Note: the PDK is modified. The flow below ran on IHP SG13G2 with a modified .lib file, in which the cells' delays, pin capacitances and power were randomly rescaled. The results are therefore not those of the original IHP SG13G2. The other PDK files (.lef, .gds, wire RC) are unchanged.

[src/rtl/cache_pkg.sv]
// Shared definitions for the direct-mapped instruction cache.
//   - cache_state_e : refill/flush controller states (IDLE=0, REFILL=1, FLUSH=2)
//   - ofs_w/idx_w/tag_w/wofs_w/cnt_w : address-split and counter widths
//     derived from the LINES and WORDS parameters of the cache.
package cache_pkg;

  localparam int DEF_LINES = 32;
  localparam int DEF_WORDS = 4;

  typedef enum logic [1:0] {
    IDLE   = 2'd0,
    REFILL = 2'd1,
    FLUSH  = 2'd2
  } cache_state_e;

  // Byte-offset field width: 2 byte bits plus the word-within-line bits.
  function automatic int ofs_w(input int words);
    return 2 + $clog2(words);
  endfunction

  function automatic int idx_w(input int lines);
    return $clog2(lines);
  endfunction

  function automatic int tag_w(input int lines, input int words);
    return 32 - ofs_w(words) - idx_w(lines);
  endfunction

  // Word-select width; kept at least 1 so single-word lines still get a port.
  function automatic int wofs_w(input int words);
    return (words > 1) ? $clog2(words) : 1;
  endfunction

  // Shared word/line counter must reach max(WORDS, LINES) - 1.
  function automatic int cnt_w(input int lines, input int words);
    return $clog2((lines > words) ? lines : words);
  endfunction

endpackage

[src/rtl/m_cache_array.sv]
// Tag, data and valid storage for the direct-mapped cache.
//   clk, rst          : clock and synchronous active-high reset (clears valid only)
//   rd_idx, rd_ofs    : asynchronous lookup -> rd_valid, rd_tag, rd_data
//   wr_en/wr_idx/wr_ofs/wr_data : one data word written per cycle
//   tag_we/wr_tag     : writes the tag of line wr_idx and marks it valid
//   clr_en/clr_idx    : invalidates one line
module m_cache_array
  import cache_pkg::*;
#(
  parameter int LINES = DEF_LINES,
  parameter int WORDS = DEF_WORDS,
  localparam int IDX_W  = idx_w(LINES),
  localparam int TAG_W  = tag_w(LINES, WORDS),
  localparam int WOFS_W = wofs_w(WORDS)
) (
  input  logic              clk,
  input  logic              rst,
  input  logic [IDX_W-1:0]  rd_idx,
  input  logic [WOFS_W-1:0] rd_ofs,
  output logic              rd_valid,
  output logic [TAG_W-1:0]  rd_tag,
  output logic [31:0]       rd_data,
  input  logic              wr_en,
  input  logic [IDX_W-1:0]  wr_idx,
  input  logic [WOFS_W-1:0] wr_ofs,
  input  logic [31:0]       wr_data,
  input  logic              tag_we,
  input  logic [TAG_W-1:0]  wr_tag,
  input  logic              clr_en,
  input  logic [IDX_W-1:0]  clr_idx
);

  logic [TAG_W-1:0] tag_mem  [LINES];
  logic [31:0]      data_mem [LINES][WORDS];
  logic [LINES-1:0] valid_q, valid_d;

  // NOTE: tag and data arrays have no reset; the valid bit alone qualifies
  // their contents, which keeps them mappable onto plain RAM.
  always_ff @(posedge clk) begin
    if (wr_en)  data_mem[wr_idx][wr_ofs] <= wr_data;
    if (tag_we) tag_mem[wr_idx]          <= wr_tag;
  end

  // NOTE: every variable written in an always_comb gets its default first,
  // so no path can leave it unassigned and infer a latch.
  always_comb begin
    valid_d = valid_q;
    if (clr_en) valid_d[clr_idx] = 1'b0;
    if (tag_we) valid_d[wr_idx]  = 1'b1;
  end

  // NOTE: sequential state is updated with non-blocking assignments only, so
  // every flop samples the pre-edge values regardless of block ordering.
  always_ff @(posedge clk) begin
    if (rst) valid_q <= '0;
    else     valid_q <= valid_d;
  end

  assign rd_valid = valid_q[rd_idx];
  assign rd_tag   = tag_mem[rd_idx];
  assign rd_data  = data_mem[rd_idx][rd_ofs];

endmodule

[src/rtl/m_cache_refill.sv]
// Direct-mapped read-only instruction cache with line refill and flush.
//   w_clk, w_rst      : clock, synchronous active-high reset
//   w_req, w_adr      : core read request (held until w_rdy)
//   w_rdy, w_dout     : same-cycle hit completion and read word
//   w_busy            : high while refilling or flushing
//   w_flush           : single-cycle request to invalidate every line
//   w_mreq, w_madr    : memory word request and word-aligned address
//   w_mack, w_mdata   : memory data return strobe and data
module m_cache_refill
  import cache_pkg::*;
#(
  parameter int LINES = DEF_LINES,
  parameter int WORDS = DEF_WORDS
) (
  input  logic        w_clk,
  input  logic        w_rst,
  input  logic        w_req,
  input  logic [31:0] w_adr,
  output logic        w_rdy,
  output logic [31:0] w_dout,
  output logic        w_busy,
  input  logic        w_flush,
  output logic        w_mreq,
  output logic [31:0] w_madr,
  input  logic        w_mack,
  input  logic [31:0] w_mdata
);

  localparam int OFS_W  = ofs_w(WORDS);
  localparam int IDX_W  = idx_w(LINES);
  localparam int TAG_W  = tag_w(LINES, WORDS);
  localparam int WOFS_W = wofs_w(WORDS);
  localparam int CNT_W  = cnt_w(LINES, WORDS);

  cache_state_e     state_q, state_d;
  logic [CNT_W-1:0] cnt_q, cnt_d;
  logic             pend_q, pend_d;
  logic [31:0]      base_q, base_d;

  // Request address split.
  logic [WOFS_W-1:0] req_ofs;
  logic [IDX_W-1:0]  req_idx;
  logic [TAG_W-1:0]  req_tag;

  assign req_ofs = WOFS_W'((w_adr >> 2) & 32'(WORDS - 1));
  assign req_idx = IDX_W'(w_adr >> OFS_W);
  assign req_tag = TAG_W'(w_adr >> (OFS_W + IDX_W));

  // Line being refilled, recovered from the latched base address.
  logic [IDX_W-1:0] fill_idx;
  logic [TAG_W-1:0] fill_tag;

  assign fill_idx = IDX_W'(base_q >> OFS_W);
  assign fill_tag = TAG_W'(base_q >> (OFS_W + IDX_W));

  logic             rd_valid;
  logic [TAG_W-1:0] rd_tag;
  logic             hit;
  logic             rdy;
  logic             word_we;
  logic             fill_done;
  logic             clr_en;

  assign hit = rd_valid & (rd_tag == req_tag);

  m_cache_array #(
    .LINES (LINES),
    .WORDS (WORDS)
  ) u_array (
    .clk      (w_clk),
    .rst      (w_rst),
    .rd_idx   (req_idx),
    .rd_ofs   (req_ofs),
    .rd_valid (rd_valid),
    .rd_tag   (rd_tag),
    .rd_data  (w_dout),
    .wr_en    (word_we),
    .wr_idx   (fill_idx),
    .wr_ofs   (WOFS_W'(cnt_q)),
    .wr_data  (w_mdata),
    .tag_we   (fill_done),
    .wr_tag   (fill_tag),
    .clr_en   (clr_en),
    .clr_idx  (IDX_W'(cnt_q))
  );

  always_comb begin
    state_d   = state_q;
    cnt_d     = cnt_q;
    pend_d    = pend_q;
    base_d    = base_q;
    rdy       = 1'b0;
    w_mreq    = 1'b0;
    word_we   = 1'b0;
    fill_done = 1'b0;
    clr_en    = 1'b0;

    unique case (state_q)
      IDLE: begin
        // A flush (new or deferred from a refill) wins over the request.
        if (w_flush || pend_q) begin
          state_d = FLUSH;
          cnt_d   = '0;
          pend_d  = 1'b0;
        end else if (w_req && hit) begin
          rdy = 1'b1;
        end else if (w_req) begin
          state_d = REFILL;
          cnt_d   = '0;
          base_d  = {req_tag, req_idx, {OFS_W{1'b0}}};
        end
      end

      REFILL: begin
        w_mreq = 1'b1;
        if (w_flush) pend_d = 1'b1;
        if (w_mack) begin
          word_we = 1'b1;
          cnt_d   = cnt_q + 1'b1;
          if (cnt_q == CNT_W'(WORDS - 1)) begin
            fill_done = 1'b1;
            state_d   = IDLE;
            cnt_d     = '0;
          end
        end
      end

      FLUSH: begin
        clr_en = 1'b1;
        cnt_d  = cnt_q + 1'b1;
        if (cnt_q == CNT_W'(LINES - 1)) begin
          state_d = IDLE;
          cnt_d   = '0;
        end
      end

      default: begin
        state_d = IDLE;
        cnt_d   = '0;
      end
    endcase
  end

  always_ff @(posedge w_clk) begin
    if (w_rst) begin
      state_q <= IDLE;
      cnt_q   <= '0;
      pend_q  <= 1'b0;
      base_q  <= '0;
    end else begin
      state_q <= state_d;
      cnt_q   <= cnt_d;
      pend_q  <= pend_d;
      base_q  <= base_d;
    end
  end

  // Counter is zero outside REFILL/FLUSH, so the address is zero after reset.
  assign w_madr = base_q + (32'(cnt_q) << 2);
  assign w_rdy  = rdy & ~w_rst;
  assign w_busy = (state_q != IDLE);

endmodule

[config.mk]
export PLATFORM = ihp-sg13g2
export DESIGN_NAME = m_cache_refill
export DESIGN_NICKNAME = d
export VERILOG_FILES = /design/src/rtl/cache_pkg.sv /design/src/rtl/m_cache_array.sv /design/src/rtl/m_cache_refill.sv
export SDC_FILE = /design/constraint.sdc
export NUM_CORES = 2
export LEC_CHECK = 0
export BUFFER_PORTS_ARGS = -buffer_cell sg13g2_buf_4
export CORE_MARGIN = 22
export CORE_UTILIZATION = 60
export DETAILED_ROUTE_END_ITERATION = 6
export GPL_TIMING_DRIVEN = 1
export LIB_FILES = /design/modified/sg13g2_stdcell_typ_1p20V_25C.lib
export PLACE_DENSITY = 0.89
export SLEW_MARGIN = 0
export SYNTH_ARGS = -nofsm -noshare
export SYNTH_HDL_FRONTEND = slang
export SYNTH_MEMORY_MAX_BITS = 65536
export SYNTH_SLANG_ARGS = --single-unit
export TNS_END_PERCENT = 1
[constraint.sdc]
create_clock -name w_clk -period 2 [get_ports w_clk]
set_input_delay 0 -clock w_clk [delete_from_list [all_inputs] [get_ports w_clk]]
set_output_delay 0 -clock w_clk [all_outputs]
set_load 0.02 [all_outputs]
[ihp-sg13g2_excerpts/config.mk]
# Excerpt of ihp-sg13g2/config.mk
# The design's config.mk overrides what is set with ?=.
export DONT_USE_CELLS += \
sg13g2_lgcp_1 \
sg13g2_sighold \
sg13g2_slgcp_1 \
sg13g2_dfrbp_2
export MIN_ROUTING_LAYER    ?= Metal2
export MAX_ROUTING_LAYER    ?= Metal5
[ihp-sg13g2_excerpts/tech.lef]
# Excerpt of ihp-sg13g2/lef/sg13g2_tech.lef
LAYER Metal2
  TYPE ROUTING ;
  DIRECTION VERTICAL ;
  PITCH 0.48 ;
  WIDTH 0.20 ;
END Metal2
LAYER Metal3
  TYPE ROUTING ;
  DIRECTION HORIZONTAL ;
  PITCH 0.42 ;
  WIDTH 0.20 ;
END Metal3
LAYER Metal4
  TYPE ROUTING ;
  DIRECTION VERTICAL ;
  PITCH 0.48 ;
  WIDTH 0.20 ;
END Metal4
LAYER Metal5
  TYPE ROUTING ;
  DIRECTION HORIZONTAL ;
  PITCH 0.42 ;
  WIDTH 0.20 ;
END Metal5
# Excerpt of ihp-sg13g2/lef/sg13g2_stdcell.lef
SITE CoreSite
  CLASS CORE ;
  SIZE 0.48 BY 3.78 ;
END CoreSite
[ihp-sg13g2_excerpts/setRC.tcl]
# Excerpt of ihp-sg13g2/setRC.tcl
# Resistance in kohm and capacitance in pF, per um of wire. Final timing uses extracted values instead.
set_layer_rc -layer Metal2 -resistance 2.53519E-03 -capacitance 1.69121E-04
set_layer_rc -layer Metal3 -resistance 1.54329E-03 -capacitance 1.82832E-04
set_layer_rc -layer Metal4 -resistance 6.31424E-04 -capacitance 1.66454E-04
set_layer_rc -layer Metal5 -resistance 6.84051E-04 -capacitance 8.57431E-05
set_wire_rc -signal -resistance 2.07259E-03 -capacitance 1.73072E-04
set_wire_rc -clock -resistance 2.48603E-03 -capacitance 1.44812E-04
[ihp-sg13g2_excerpts/modified/cells.lib]
/* modified .lib: these are not the original PDK's values */
/* An excerpt, not the whole library; the values are the modified ones that the flow read. Cells:
   for some kinds of gate, the type with the most instances after synthesis. It also covers part of
   the worst setup path after layout. Some of that path's arcs have their delay table, with only the
   index points near the path's slews and loads. Of an arc's conditions, only those that set its
   delay on the path are kept. The other tables are samples, cut to their first index points. Other
   cells, attributes and tables are omitted. */
/* /design/modified/sg13g2_stdcell_typ_1p20V_25C.lib (modified) */
library (sg13g2_stdcell_typ_1p20V_25C) {
  delay_model : table_lookup;
  capacitive_load_unit (1,pf);
  leakage_power_unit : "1pW";
  time_unit : "1ns";
  voltage_unit : "1V";
  nom_voltage : 1.2;
  power_lut_template (POWER_7x7ds1) {
    variable_1 : input_transition_time;
    variable_2 : total_output_net_capacitance;
  }
  lu_table_template (TIMING_DELAY_7x7ds1) {
    variable_1 : input_net_transition;
    variable_2 : total_output_net_capacitance;
  }
  power_lut_template (passive_POWER_7x1ds1) {
    variable_1 : input_transition_time;
  }
  cell (sg13g2_a21oi_1) {
    area : 9.072;
    cell_leakage_power : 91.5816;
    pin (Y) {
      direction : "output";
      function : "!((A1*A2)+B1)";
      max_capacitance : 0.3;
    }
    pin (A1) {
      direction : "input";
      capacitance : 0.00265225;
      rise_capacitance : 0.00262761;
      fall_capacitance : 0.00267689;
    }
    pin (A2) {
      direction : "input";
      capacitance : 0.00268355;
      rise_capacitance : 0.00272432;
      fall_capacitance : 0.00264278;
    }
    pin (B1) {
      direction : "input";
      capacitance : 0.0025329;
      rise_capacitance : 0.00259494;
      fall_capacitance : 0.00247086;
    }
  }
  cell (sg13g2_a221oi_1) {
    area : 14.5152;
    pin (Y) {
      direction : "output";
      function : "!((A1*A2)+(B1*B2)+C1)";
      max_capacitance : 0.3;
      timing () {
        related_pin : "A2";
        timing_sense : negative_unate;
        timing_type : combinational;
        when : "(A1 * B1 * !B2 * !C1)";
        cell_rise (TIMING_DELAY_7x7ds1) {
          index_1 ("0.0186, 0.0966");
          index_2 ("0.001, 0.0234, 0.039");
          values ( \
            "0.0806623, 0.21643, 0.309746", \
            "0.101244, 0.237866, 0.331323" \
          );
        }
      }
    }
    pin (A1) {
      direction : "input";
      capacitance : 0.00261056;
      rise_capacitance : 0.0025883;
      fall_capacitance : 0.00263283;
    }
    pin (A2) {
      direction : "input";
      capacitance : 0.00264217;
      rise_capacitance : 0.00268467;
      fall_capacitance : 0.00259969;
    }
    pin (B1) {
      direction : "input";
      capacitance : 0.00257359;
      rise_capacitance : 0.00256626;
      fall_capacitance : 0.00258091;
    }
    pin (B2) {
      direction : "input";
      capacitance : 0.00265812;
      rise_capacitance : 0.00271502;
      fall_capacitance : 0.00260123;
    }
    pin (C1) {
      direction : "input";
      capacitance : 0.00251319;
      rise_capacitance : 0.00258137;
      fall_capacitance : 0.00244502;
    }
  }
  cell (sg13g2_and2_1) {
    area : 9.072;
    cell_leakage_power : 101.831;
    pin (X) {
      direction : "output";
      function : "(A*B)";
      max_capacitance : 0.3;
      timing () {
        related_pin : "A";
        timing_sense : positive_unate;
        timing_type : combinational;
        cell_rise (TIMING_DELAY_7x7ds1) {
          index_1 ("0.0186, 0.0966, 0.174");
          index_2 ("0.001, 0.0234");
          values ( \
            "0.0477342, 0.097259", \
            "0.0709108, 0.121136", \
            "0.0861199, 0.13694" \
          );
        }
      }
    }
    pin (A) {
      direction : "input";
      capacitance : 0.00239001;
      rise_capacitance : 0.00239171;
      fall_capacitance : 0.0023883;
    }
    pin (B) {
      direction : "input";
      capacitance : 0.00238395;
      rise_capacitance : 0.00243413;
      fall_capacitance : 0.00233378;
    }
  }
  cell (sg13g2_buf_1) {
    area : 7.2576;
    pin (X) {
      direction : "output";
      function : "A";
      max_capacitance : 0.3;
      timing () {
        related_pin : "A";
        timing_sense : positive_unate;
        timing_type : combinational;
        cell_rise (TIMING_DELAY_7x7ds1) {
          index_1 ("0.0966, 0.174");
          index_2 ("0.001, 0.0234");
          values ( \
            "0.0796553, 0.143259", \
            "0.0996365, 0.163948" \
          );
        }
      }
    }
    pin (A) {
      direction : "input";
      capacitance : 0.00158437;
      rise_capacitance : 0.00160491;
      fall_capacitance : 0.00156383;
    }
  }
  cell (sg13g2_buf_2) {
    area : 9.072;
    cell_leakage_power : 128.897;
    pin (X) {
      direction : "output";
      function : "A";
      max_capacitance : 0.6;
      internal_power () {
        related_pin : "A";
        rise_power (POWER_7x7ds1) {
          index_1 ("0.0186, 0.0966, 0.174");
          index_2 ("0.001, 0.0468, 0.078");
          values ( \
            "0.00874219, 0.00962937, 0.00964377", \
            "0.00850393, 0.00916596, 0.00938475", \
            "0.00857187, 0.00893185, 0.00902349" \
          );
        }
      }
    }
    pin (A) {
      direction : "input";
      capacitance : 0.00183348;
      rise_capacitance : 0.0018641;
      fall_capacitance : 0.00180286;
    }
  }
  cell (sg13g2_dfrbpq_1) {
    area : 48.9888;
    cell_leakage_power : 418.623;
    pin (Q) {
      direction : "output";
      function : "IQ";
      max_capacitance : 0.3;
      timing () {
        related_pin : "CLK";
        timing_sense : non_unate;
        timing_type : rising_edge;
        cell_rise (TIMING_DELAY_7x7ds1) {
          index_1 ("0.0186, 0.0966, 0.174");
          index_2 ("0.001, 0.0234");
          values ( \
            "0.137555, 0.194969", \
            "0.170617, 0.228538", \
            "0.193206, 0.25102" \
          );
        }
      }
    }
    pin (CLK) {
      direction : "input";
      capacitance : 0.00193878;
      rise_capacitance : 0.00207854;
      fall_capacitance : 0.00177571;
      internal_power () {
        rise_power (passive_POWER_7x1ds1) {
          index_1 ("0.0186, 0.0966");
          values ( \
            "0.0135876, 0.0131124" \
          );
        }
      }
    }
    pin (D) {
      direction : "input";
      capacitance : 0.000993734;
      rise_capacitance : 0.000986671;
      fall_capacitance : 0.0010008;
    }
    pin (RESET_B) {
      direction : "input";
      capacitance : 0.00356066;
      rise_capacitance : 0.00356761;
      fall_capacitance : 0.00355487;
    }
    ff (IQ,IQN) {
      clear : "RESET_B'";
      clocked_on : "CLK";
      next_state : "D";
    }
  }
  cell (sg13g2_inv_1) {
    area : 5.4432;
    cell_leakage_power : 26.4613;
    pin (Y) {
      direction : "output";
      function : "!(A)";
      max_capacitance : 0.3;
      timing () {
        related_pin : "A";
        timing_sense : negative_unate;
        timing_type : combinational;
        cell_rise (TIMING_DELAY_7x7ds1) {
          index_1 ("0.0186, 0.0966, 0.174");
          index_2 ("0.001, 0.0234, 0.039");
          values ( \
            "0.0150122, 0.0619747, 0.09354", \
            "0.0290784, 0.0929867, 0.12581", \
            "0.0361053, 0.117552, 0.154203" \
          );
        }
      }
    }
    pin (A) {
      direction : "input";
      capacitance : 0.00217926;
      rise_capacitance : 0.00221859;
      fall_capacitance : 0.00213994;
    }
  }
  cell (sg13g2_mux2_1) {
    area : 18.144;
    cell_leakage_power : 135.486;
    pin (X) {
      direction : "output";
      function : "(!S*A0)+(S*A1)";
      max_capacitance : 0.3;
      internal_power () {
        related_pin : "S";
        rise_power (POWER_7x7ds1) {
          index_1 ("0.0186, 0.0966");
          index_2 ("0.001, 0.0234, 0.039");
          values ( \
            "0.0126167, 0.0131457, 0.013184", \
            "0.0124897, 0.012992, 0.0130731" \
          );
        }
      }
    }
    pin (A0) {
      direction : "input";
      capacitance : 0.00239127;
      rise_capacitance : 0.00242779;
      fall_capacitance : 0.00235475;
    }
    pin (A1) {
      direction : "input";
      capacitance : 0.00248076;
      rise_capacitance : 0.00251713;
      fall_capacitance : 0.0024444;
    }
    pin (S) {
      direction : "input";
      capacitance : 0.00434327;
      rise_capacitance : 0.00438307;
      fall_capacitance : 0.00430347;
    }
  }
  cell (sg13g2_mux4_1) {
    area : 38.1024;
    pin (X) {
      direction : "output";
      function : "(A0*(!S0*!S1))+(A1*(S0*!S1))+(A2*(!S0*S1))+(A3*(S0*S1))";
      max_capacitance : 0.3;
      timing () {
        related_pin : "S1";
        timing_sense : positive_unate;
        timing_type : combinational;
        when : "(!A1 * A3 * S0)";
        cell_rise (TIMING_DELAY_7x7ds1) {
          index_1 ("0.0186, 0.0966");
          index_2 ("0.001, 0.0234");
          values ( \
            "0.0436066, 0.0923674", \
            "0.0629831, 0.111811" \
          );
        }
      }
    }
    pin (A0) {
      direction : "input";
      capacitance : 0.00239286;
      rise_capacitance : 0.00243026;
      fall_capacitance : 0.00235547;
    }
    pin (A1) {
      direction : "input";
      capacitance : 0.00237338;
      rise_capacitance : 0.00240847;
      fall_capacitance : 0.00233829;
    }
    pin (A2) {
      direction : "input";
      capacitance : 0.0023917;
      rise_capacitance : 0.00242761;
      fall_capacitance : 0.0023558;
    }
    pin (A3) {
      direction : "input";
      capacitance : 0.00244482;
      rise_capacitance : 0.00247972;
      fall_capacitance : 0.00240991;
    }
    pin (S0) {
      direction : "input";
      capacitance : 0.00709395;
      rise_capacitance : 0.00845437;
      fall_capacitance : 0.00573353;
    }
    pin (S1) {
      direction : "input";
      capacitance : 0.00431552;
      rise_capacitance : 0.00436304;
      fall_capacitance : 0.00426801;
    }
  }
  cell (sg13g2_nand2_1) {
    area : 7.2576;
    cell_leakage_power : 42.2477;
    pin (Y) {
      direction : "output";
      function : "!(A*B)";
      max_capacitance : 0.3;
    }
    pin (A) {
      direction : "input";
      capacitance : 0.00210673;
      rise_capacitance : 0.00213718;
      fall_capacitance : 0.00207628;
    }
    pin (B) {
      direction : "input";
      capacitance : 0.00217403;
      rise_capacitance : 0.0022601;
      fall_capacitance : 0.00208795;
    }
  }
  cell (sg13g2_nand3b_1) {
    area : 12.7008;
    pin (Y) {
      direction : "output";
      function : "!(!A_N*B*C)";
      max_capacitance : 0.3;
      timing () {
        related_pin : "C";
        timing_sense : negative_unate;
        timing_type : combinational;
        cell_fall (TIMING_DELAY_7x7ds1) {
          index_1 ("0.0186, 0.0966");
          index_2 ("0.001, 0.0234");
          values ( \
            "0.0355385, 0.115823", \
            "0.0502808, 0.133901" \
          );
        }
      }
    }
    pin (A_N) {
      direction : "input";
      capacitance : 0.00162247;
      rise_capacitance : 0.00164434;
      fall_capacitance : 0.00160059;
    }
    pin (B) {
      direction : "input";
      capacitance : 0.00217036;
      rise_capacitance : 0.00224752;
      fall_capacitance : 0.00209319;
    }
    pin (C) {
      direction : "input";
      capacitance : 0.00218258;
      rise_capacitance : 0.00227114;
      fall_capacitance : 0.00209403;
    }
  }
  cell (sg13g2_nor2_1) {
    area : 7.2576;
    cell_leakage_power : 50.5833;
    pin (Y) {
      direction : "output";
      function : "!(A+B)";
      max_capacitance : 0.3;
    }
    pin (A) {
      direction : "input";
      capacitance : 0.00243254;
      rise_capacitance : 0.00240974;
      fall_capacitance : 0.00245534;
    }
    pin (B) {
      direction : "input";
      capacitance : 0.00233525;
      rise_capacitance : 0.00239422;
      fall_capacitance : 0.00227627;
    }
  }
  cell (sg13g2_nor4_2) {
    area : 21.7728;
    pin (Y) {
      direction : "output";
      function : "!(A+B+C+D)";
      max_capacitance : 0.6;
      timing () {
        related_pin : "B";
        timing_sense : negative_unate;
        timing_type : combinational;
        cell_rise (TIMING_DELAY_7x7ds1) {
          index_1 ("0.0186, 0.0966");
          index_2 ("0.001, 0.0468");
          values ( \
            "0.0712893, 0.25541", \
            "0.0882872, 0.273298" \
          );
        }
      }
    }
    pin (A) {
      direction : "input";
      capacitance : 0.0046071;
      rise_capacitance : 0.00455388;
      fall_capacitance : 0.00466032;
    }
    pin (B) {
      direction : "input";
      capacitance : 0.00457373;
      rise_capacitance : 0.00455985;
      fall_capacitance : 0.0045876;
    }
    pin (C) {
      direction : "input";
      capacitance : 0.00453765;
      rise_capacitance : 0.00456012;
      fall_capacitance : 0.00451518;
    }
    pin (D) {
      direction : "input";
      capacitance : 0.00442718;
      rise_capacitance : 0.00457494;
      fall_capacitance : 0.00427941;
    }
  }
  cell (sg13g2_o21ai_1) {
    area : 9.072;
    cell_leakage_power : 65.8528;
    pin (Y) {
      direction : "output";
      function : "!((A1+A2)*B1)";
      max_capacitance : 0.3;
      timing () {
        related_pin : "A2";
        timing_sense : negative_unate;
        timing_type : combinational;
        cell_fall (TIMING_DELAY_7x7ds1) {
          index_1 ("0.0186, 0.0966");
          index_2 ("0.001, 0.0234");
          values ( \
            "0.0239867, 0.0815405", \
            "0.038165, 0.102932" \
          );
        }
      }
    }
    pin (A1) {
      direction : "input";
      capacitance : 0.00242752;
      rise_capacitance : 0.00249421;
      fall_capacitance : 0.00236082;
    }
    pin (A2) {
      direction : "input";
      capacitance : 0.00240523;
      rise_capacitance : 0.00253983;
      fall_capacitance : 0.00227064;
    }
    pin (B1) {
      direction : "input";
      capacitance : 0.00231093;
      rise_capacitance : 0.00237573;
      fall_capacitance : 0.00224614;
    }
  }
  cell (sg13g2_or2_1) {
    area : 9.072;
    cell_leakage_power : 68.937;
    pin (X) {
      direction : "output";
      function : "(A+B)";
      max_capacitance : 0.3;
      timing () {
        related_pin : "A";
        timing_sense : positive_unate;
        timing_type : combinational;
        cell_rise (TIMING_DELAY_7x7ds1) {
          index_1 ("0.0186, 0.0966, 0.174");
          index_2 ("0.001, 0.0234");
          values ( \
            "0.0360747, 0.0782982", \
            "0.0598595, 0.102418", \
            "0.0751981, 0.118313" \
          );
        }
      }
    }
    pin (A) {
      direction : "input";
      capacitance : 0.0025675;
      rise_capacitance : 0.00255767;
      fall_capacitance : 0.00257732;
    }
    pin (B) {
      direction : "input";
      capacitance : 0.002389;
      rise_capacitance : 0.00244292;
      fall_capacitance : 0.00233508;
    }
  }
  cell (sg13g2_tiehi) {
    area : 7.2576;
    cell_leakage_power : 31.9364;
    pin (L_HI) {
      direction : "output";
      function : "1";
    }
  }
  cell (sg13g2_xnor2_1) {
    area : 14.5152;
    cell_leakage_power : 91.5405;
    pin (Y) {
      direction : "output";
      function : "!(A^B)";
      max_capacitance : 0.3;
      timing () {
        related_pin : "A";
        timing_sense : non_unate;
        timing_type : combinational;
        cell_rise (TIMING_DELAY_7x7ds1) {
          index_1 ("0.0186, 0.0966");
          index_2 ("0.001, 0.0234, 0.039");
          values ( \
            "0.041341, 0.141675, 0.210024", \
            "0.0622727, 0.166123, 0.234748" \
          );
        }
      }
    }
    pin (A) {
      direction : "input";
      capacitance : 0.0059591;
      rise_capacitance : 0.00599428;
      fall_capacitance : 0.00592392;
    }
    pin (B) {
      direction : "input";
      capacitance : 0.00539361;
      rise_capacitance : 0.00541619;
      fall_capacitance : 0.00537103;
    }
  }
}
(results with the modified .lib)
Cells and area after synthesis, for the excerpt's cell types
{ "synth_cells_by_type": {"columns": ["lib_cell", "count", "area_um2"], "rows": [
  ["mux2_1", 5016, 91010.3],
  ["dfrbpq_1", 4900, 240045.1],
  ["mux4_1", 1423, 54219.7],
  ["buf_2", 794, 7203.2],
  ["buf_1", 766, 5559.3],
  ["nand2_1", 318, 2307.9],
  ["nor2_1", 254, 1843.4],
  ["o21ai_1", 227, 2059.3],
  ["a21oi_1", 105, 952.6],
  ["and2_1", 39, 353.8],
  ["xnor2_1", 35, 508.0],
  ["inv_1", 25, 136.1],
  ["a221oi_1", 9, 130.6],
  ["nor4_2", 8, 174.2],
  ["or2_1", 7, 63.5],
  ["nand3b_1", 3, 38.1],
  ["tiehi", 1, 7.3],
  ["types not in the excerpt (21)", 477, 6733.0],
  ["all cells", 14407, 413345.5]
]} }

Slew, load and delay along the final worst setup path
Extracted parasitics: loads include the wires, and delays are computed at the effective capacitance, not at the whole load.
{ "layout_launch": {"path_type": "input -> register", "port_arrival_ns": 0.0000} }
{ "layout_arcs": {"columns": ["lib_cell", "arc", "edge_in_out", "input_wire_delay_ns", "input_slew_ns", "fanout", "load_cap_pF", "cell_delay_ns"], "rows": [
  ["buf_4", "A -> X", "rise -> rise", 0.0002, 0.0004, 2, 0.0267, 0.0784],
  ["buf_2", "A -> X", "rise -> rise", 0.0010, 0.0398, 8, 0.0653, 0.1556],
  ["buf_4", "A -> X", "rise -> rise", 0.0016, 0.1337, 6, 0.0665, 0.1735],
  ["dlygate4sd3_1", "A -> X", "rise -> rise", 0.0013, 0.0798, 1, 0.0104, 0.3930],
  ["buf_2", "A -> X", "rise -> rise", 0.0002, 0.0587, 7, 0.0668, 0.1656],
  ["buf_2", "A -> X", "rise -> rise", 0.0030, 0.1363, 4, 0.0281, 0.1424],
  ["mux4_1", "S1 -> X", "rise -> rise", 0.0002, 0.0663, 1, 0.0053, 0.0648],
  ["o21ai_1", "A2 -> Y", "rise -> fall", 0.0000, 0.0262, 1, 0.0058, 0.0378],
  ["a221oi_1", "A2 -> Y", "fall -> rise", 0.0001, 0.0357, 2, 0.0131, 0.1587],
  ["a21o_1", "A2 -> X", "rise -> rise", 0.0001, 0.1554, 2, 0.0100, 0.1123],
  ["nand3b_1", "C -> Y", "rise -> fall", 0.0002, 0.0386, 3, 0.0140, 0.0865],
  ["nor4_2", "B -> Y", "fall -> rise", 0.0001, 0.0812, 2, 0.0131, 0.1339],
  ["buf_1", "A -> X", "rise -> rise", 0.0002, 0.1122, 1, 0.0027, 0.0884],
  ["dlygate4sd3_1", "A -> X", "rise -> rise", 0.0000, 0.0238, 1, 0.0037, 0.3430],
  ["a21o_1", "A2 -> X", "rise -> rise", 0.0000, 0.0356, 1, 0.0025, 0.0658],
  ["dlygate4sd3_1", "A -> X", "rise -> rise", 0.0000, 0.0181, 1, 0.0063, 0.3486],
  ["a21oi_1", "A1 -> Y", "rise -> fall", 0.0001, 0.0441, 1, 0.0053, 0.0464]
]} }
{ "layout_path_end": {"arrival_ns": 2.6030, "required_ns": 2.3911, "path_slack_ns": -0.2118} }

(results with the modified .lib)
==> flow_summary.toml <==
[run_status]
status = "complete, but fails checks"
failed_checks = "fanout limit, setup timing"

[global_route]
grt_remaining_overflow = 0
grt_max_degree = 17
wire_length_of_the_first_global_routing_pass_mm = 1440
first_global_vias = 153351
globalRouteTotalUtil_pct = 16.7
initial_antenna_violation_count = 19

[floorplan]
io-pin-count = 136
die_area_um2 = 764000
floorplan.initialDensity_pct = 60.2
die_w_um = 874
core_ar_um2 = 687000
row_cnt = 219
taps = 0
die_h_um = 874

[timing]
hold_slack_ns = 0.214
worst_pin_slew_ns = 0.581
hold_viol = 0
final_worst_path_setup_slack_ns = -0.212
finalCriticalPeriod_ns = 2.21
fin_setup_tns_ns = -2.51
finalMaxSlewViolations = 0
skew_ns = 0.0173
fmax_mhz = 452
max-slew-margin-rel_pct = 76.8
unrepaired_setup_endpoints_after_global_routing = "yes"
post-route-period-util_pct = 111
drv_fanout = 4
setup_viol_count_final = 59

[detailed_routing]
top_signal_layer_used = "Metal5"
postRouteAntennaNets = 0
wl_metal3_mm = 413
sum_of_routed_wire_segments_on_metal2_mm = 514
drt_wl_total_mm = 1030
drt_first_iter_violations = 13292
avgViaCountPerCell = 7.19
wl_metal4_mm = 95.3
drt_drc_violations_left = 0
vias = 153624
wl_per_cell_um = 48.3
drtPass1Iterations = 6

[critical_path]
critical_path.slowest_cell = "sg13g2_dlygate4sd3_1"
critical_path.n_buffers_inverters = 9
r2r_setup_slack_ns = -0.07
worst_setup_path_start_kind = "input pin"
crit_chain = "buf_4 -> buf_2 -> buf_4 -> dlygate4sd3_1 -> buf_2 -> buf_2 -> mux4_1 -> o21ai_1 -> a221oi_1 -> a21o_1 -> nand3b_1 -> nor4_2 -> buf_1 -> dlygate4sd3_1 -> a21o_1 -> dlygate4sd3_1 -> a21oi_1"
critical_path_peak_fanout = 8
worst_path_largest_cell_delay_ns = 0.39
worst_ep_required_time_ns = 2.39
path_class = "input pin to flip-flop"
critical_path.endpoint_type = "flip-flop"
worstPathArrival_ns = 2.60
critPathTopFamily = "buffers and inverters"

[flow_run]
timing.max_cap.violations = 0

[final_layout]
final_area_um2 = 496000
drive_above_1_share_pct = 8.25
areaGrowthSynthToFinish_pct = 19.9
final_nets = 21398

[worst_hold_path]
timing.hold.worst.class = "input pin to flip-flop"

[synth]
synth.top_cells.by_area = "sg13g2_dfrbpq_1 58%, sg13g2_mux2_1 22%, sg13g2_mux4_1 13%"
yosys_register_bits = 4900
seq_area_frac_synth_pct = 58.1
netlist_area_um2 = 413000
post-synth-top-area-cell = "sg13g2_dfrbpq_1"
yosys.area.top_type_share_pct = 58.1
synthDistinctLibCells = 38
synth.avg_cell_area_um2 = 28.7
netlist_instances = 14407
synth_warn = 1

[cts]
max-clock-path-buffers = 5
ctsRootBufferMaster = "sg13g2_buf_16"
clk_transition_reported_paths_ns = 0.02
numCtsBuffers = 810
clkLatencyLatePin_ns = 0.50
cts_tree = "built"
cts.sinks = 4900
h_tree_depth = 7

[place]
gp_congestion = 0.584
io_buffer_count = 131
placement.setup.worst_slack_ns = -0.0325
postPlaceCellArea_um2 = 455000
dp.final_hpwl_mm = 672

[pwr]
powerDensity_nw_per_um2 = 517
cellLeakagePower_nw = 9810
power.ir.vdd_worst_mv = 30.4
[state kept, by name (all words and copies together) (netlist names)]
signal / flops
u_array.tag_mem: 736
pend_q: 1
u_array.valid_q: 32
u_array.data_mem: 4096
cnt_q: 5
base_q: 28
state_q: 2
[layout make-up]
class	instances	area, um2
diodes	2	10.9
clock buffers	838	38000
clock inverters	1	5.44
fillers	23513	191000
inverters	25	136
multi-input cells	7700	156000
flip-flops and latches	4900	240000
tie cells	4902	35600
repair buffers	2990	25600
[layer usage]
| layer | GRT usage, % | vias up |
|---|---|---|
| Metal3 | 24.2 | 9248 |
| Metal4 | 2.79 | 375 |
| Metal2 | 41.0 | 76559 |
| Metal5 | 0.453 | - |
| Metal1 | - | 67442 |
[cell usage after synthesis]
master,instances
sg13g2_mux2_1,5016
sg13g2_nor2b_1,61
sg13g2_nand4_1,8
sg13g2_nor3_2,2
sg13g2_nand3_1,27
sg13g2_nand2b_1,32
sg13g2_nor2_2,1
sg13g2_buf_1,766
sg13g2_tiehi,1
sg13g2_dfrbpq_1,4900
sg13g2_or3_1,1
sg13g2_and3_1,4
sg13g2_a21oi_1,105
sg13g2_nand2_1,318
sg13g2_buf_2,794
sg13g2_a21o_1,6
sg13g2_nand3b_1,3
sg13g2_a221oi_1,9
sg13g2_tielo,1
sg13g2_buf_4,141
sg13g2_nor4_2,8
sg13g2_nor4_1,30
sg13g2_mux4_1,1423
sg13g2_a22oi_1,7
sg13g2_buf_8,71
sg13g2_or2_1,7
sg13g2_xnor2_1,35
sg13g2_or4_1,5
sg13g2_nor2_1,254
sg13g2_and4_1,5
sg13g2_nor3_1,43
sg13g2_xor2_1,21
sg13g2_and2_1,39
sg13g2_nor2b_2,2
sg13g2_a21oi_2,1
sg13g2_inv_1,25
sg13g2_buf_16,8
sg13g2_o21ai_1,227
[cell families (layout without fill, tap and decap cells)]
group / Yosys count / in the layout / share of synthesized area [%]
mux: 6439 / 6439 / 35.1
xor+xnor: 56 / 56 / 0.197
flops: 4900 / 4900 / 58.1
compound gates: 355 / 355 / 0.801
other cells: 2 / 4904 / 0.00351
buf+inv: 1805 / 3854 / 4.11
simple gates: 850 / 850 / 1.68
[stage by stage]
stage | power (W) | cells | utilization, %
CTS | 0.254 | 21352 | 72.1
finish | 0.256 | 21358 | 72.2
global route | 0.259 | 21356 | 72.2
floorplan | 0.174 | 19307 | -
global placement | 0.176 | 20349 | 66.2
detailed placement | 0.176 | 20349 | 66.2
[power breakdown]
part	total, W	internal, W	switching (W)
logic	0.0106	0.00595	0.00466
clock network	0.0802	0.0547	0.0255
registers	0.166	0.165	0.000446
total	0.256	0.226	0.0306
[worst reg2reg max path, stage by stage, from the launching register on]
cell and delay, ns:
sg13g2_dfrbpq_1 0.28, sg13g2_buf_1 0.20, sg13g2_nor2b_1 0.18, sg13g2_nand2_1 0.27, sg13g2_nor2_1 0.28, sg13g2_nand2_1 0.38, sg13g2_buf_1 0.27, sg13g2_mux2_1 0.11
[cell usage in the layout (no fill, tap or decap), types with 27 or more instances in the layout]
master / instances
sg13g2_buf_2: 724
sg13g2_tiehi: 4900
sg13g2_nand3_1: 27
sg13g2_nand2b_1: 32
sg13g2_a21oi_1: 104
sg13g2_o21ai_1: 227
sg13g2_nor2b_1: 61
sg13g2_nor4_1: 27
sg13g2_dfrbpq_1: 4889
sg13g2_mux4_1: 1423
sg13g2_nor2_1: 241
sg13g2_dlygate4sd3_1: 150
sg13g2_mux2_1: 5016
sg13g2_nand2_1: 315
sg13g2_nor3_1: 42
sg13g2_buf_16: 837
sg13g2_and2_1: 38
sg13g2_buf_1: 1964
sg13g2_buf_4: 143
sg13g2_xnor2_1: 35
[final timing paths]
| check | from | to | cells after the start |
|---|---|---|---|
| setup / recovery | w_adr[8] | state_q[0] | 17 |
| hold / removal | w_mdata[26] | u_array.data_mem[23][90] | 4 |
| setup reg to reg | base_q[5] | u_array.tag_mem[22][8] | 7 |
| hold reg to reg | u_array.tag_mem[7][11] | u_array.tag_mem[7][11] | 2 |
[repair_timing]
action | CTS | global route
gates resized for setup | 29 | 67
setup endpoints to repair | 23 | 177
pin swaps | 6 | 5
setup buffers | 14 | 5
hold buffers | 151 | 0
endpoints found under the hold margin | 3085 | 0
No activity file was read; power rests on OpenSTA's default activity.
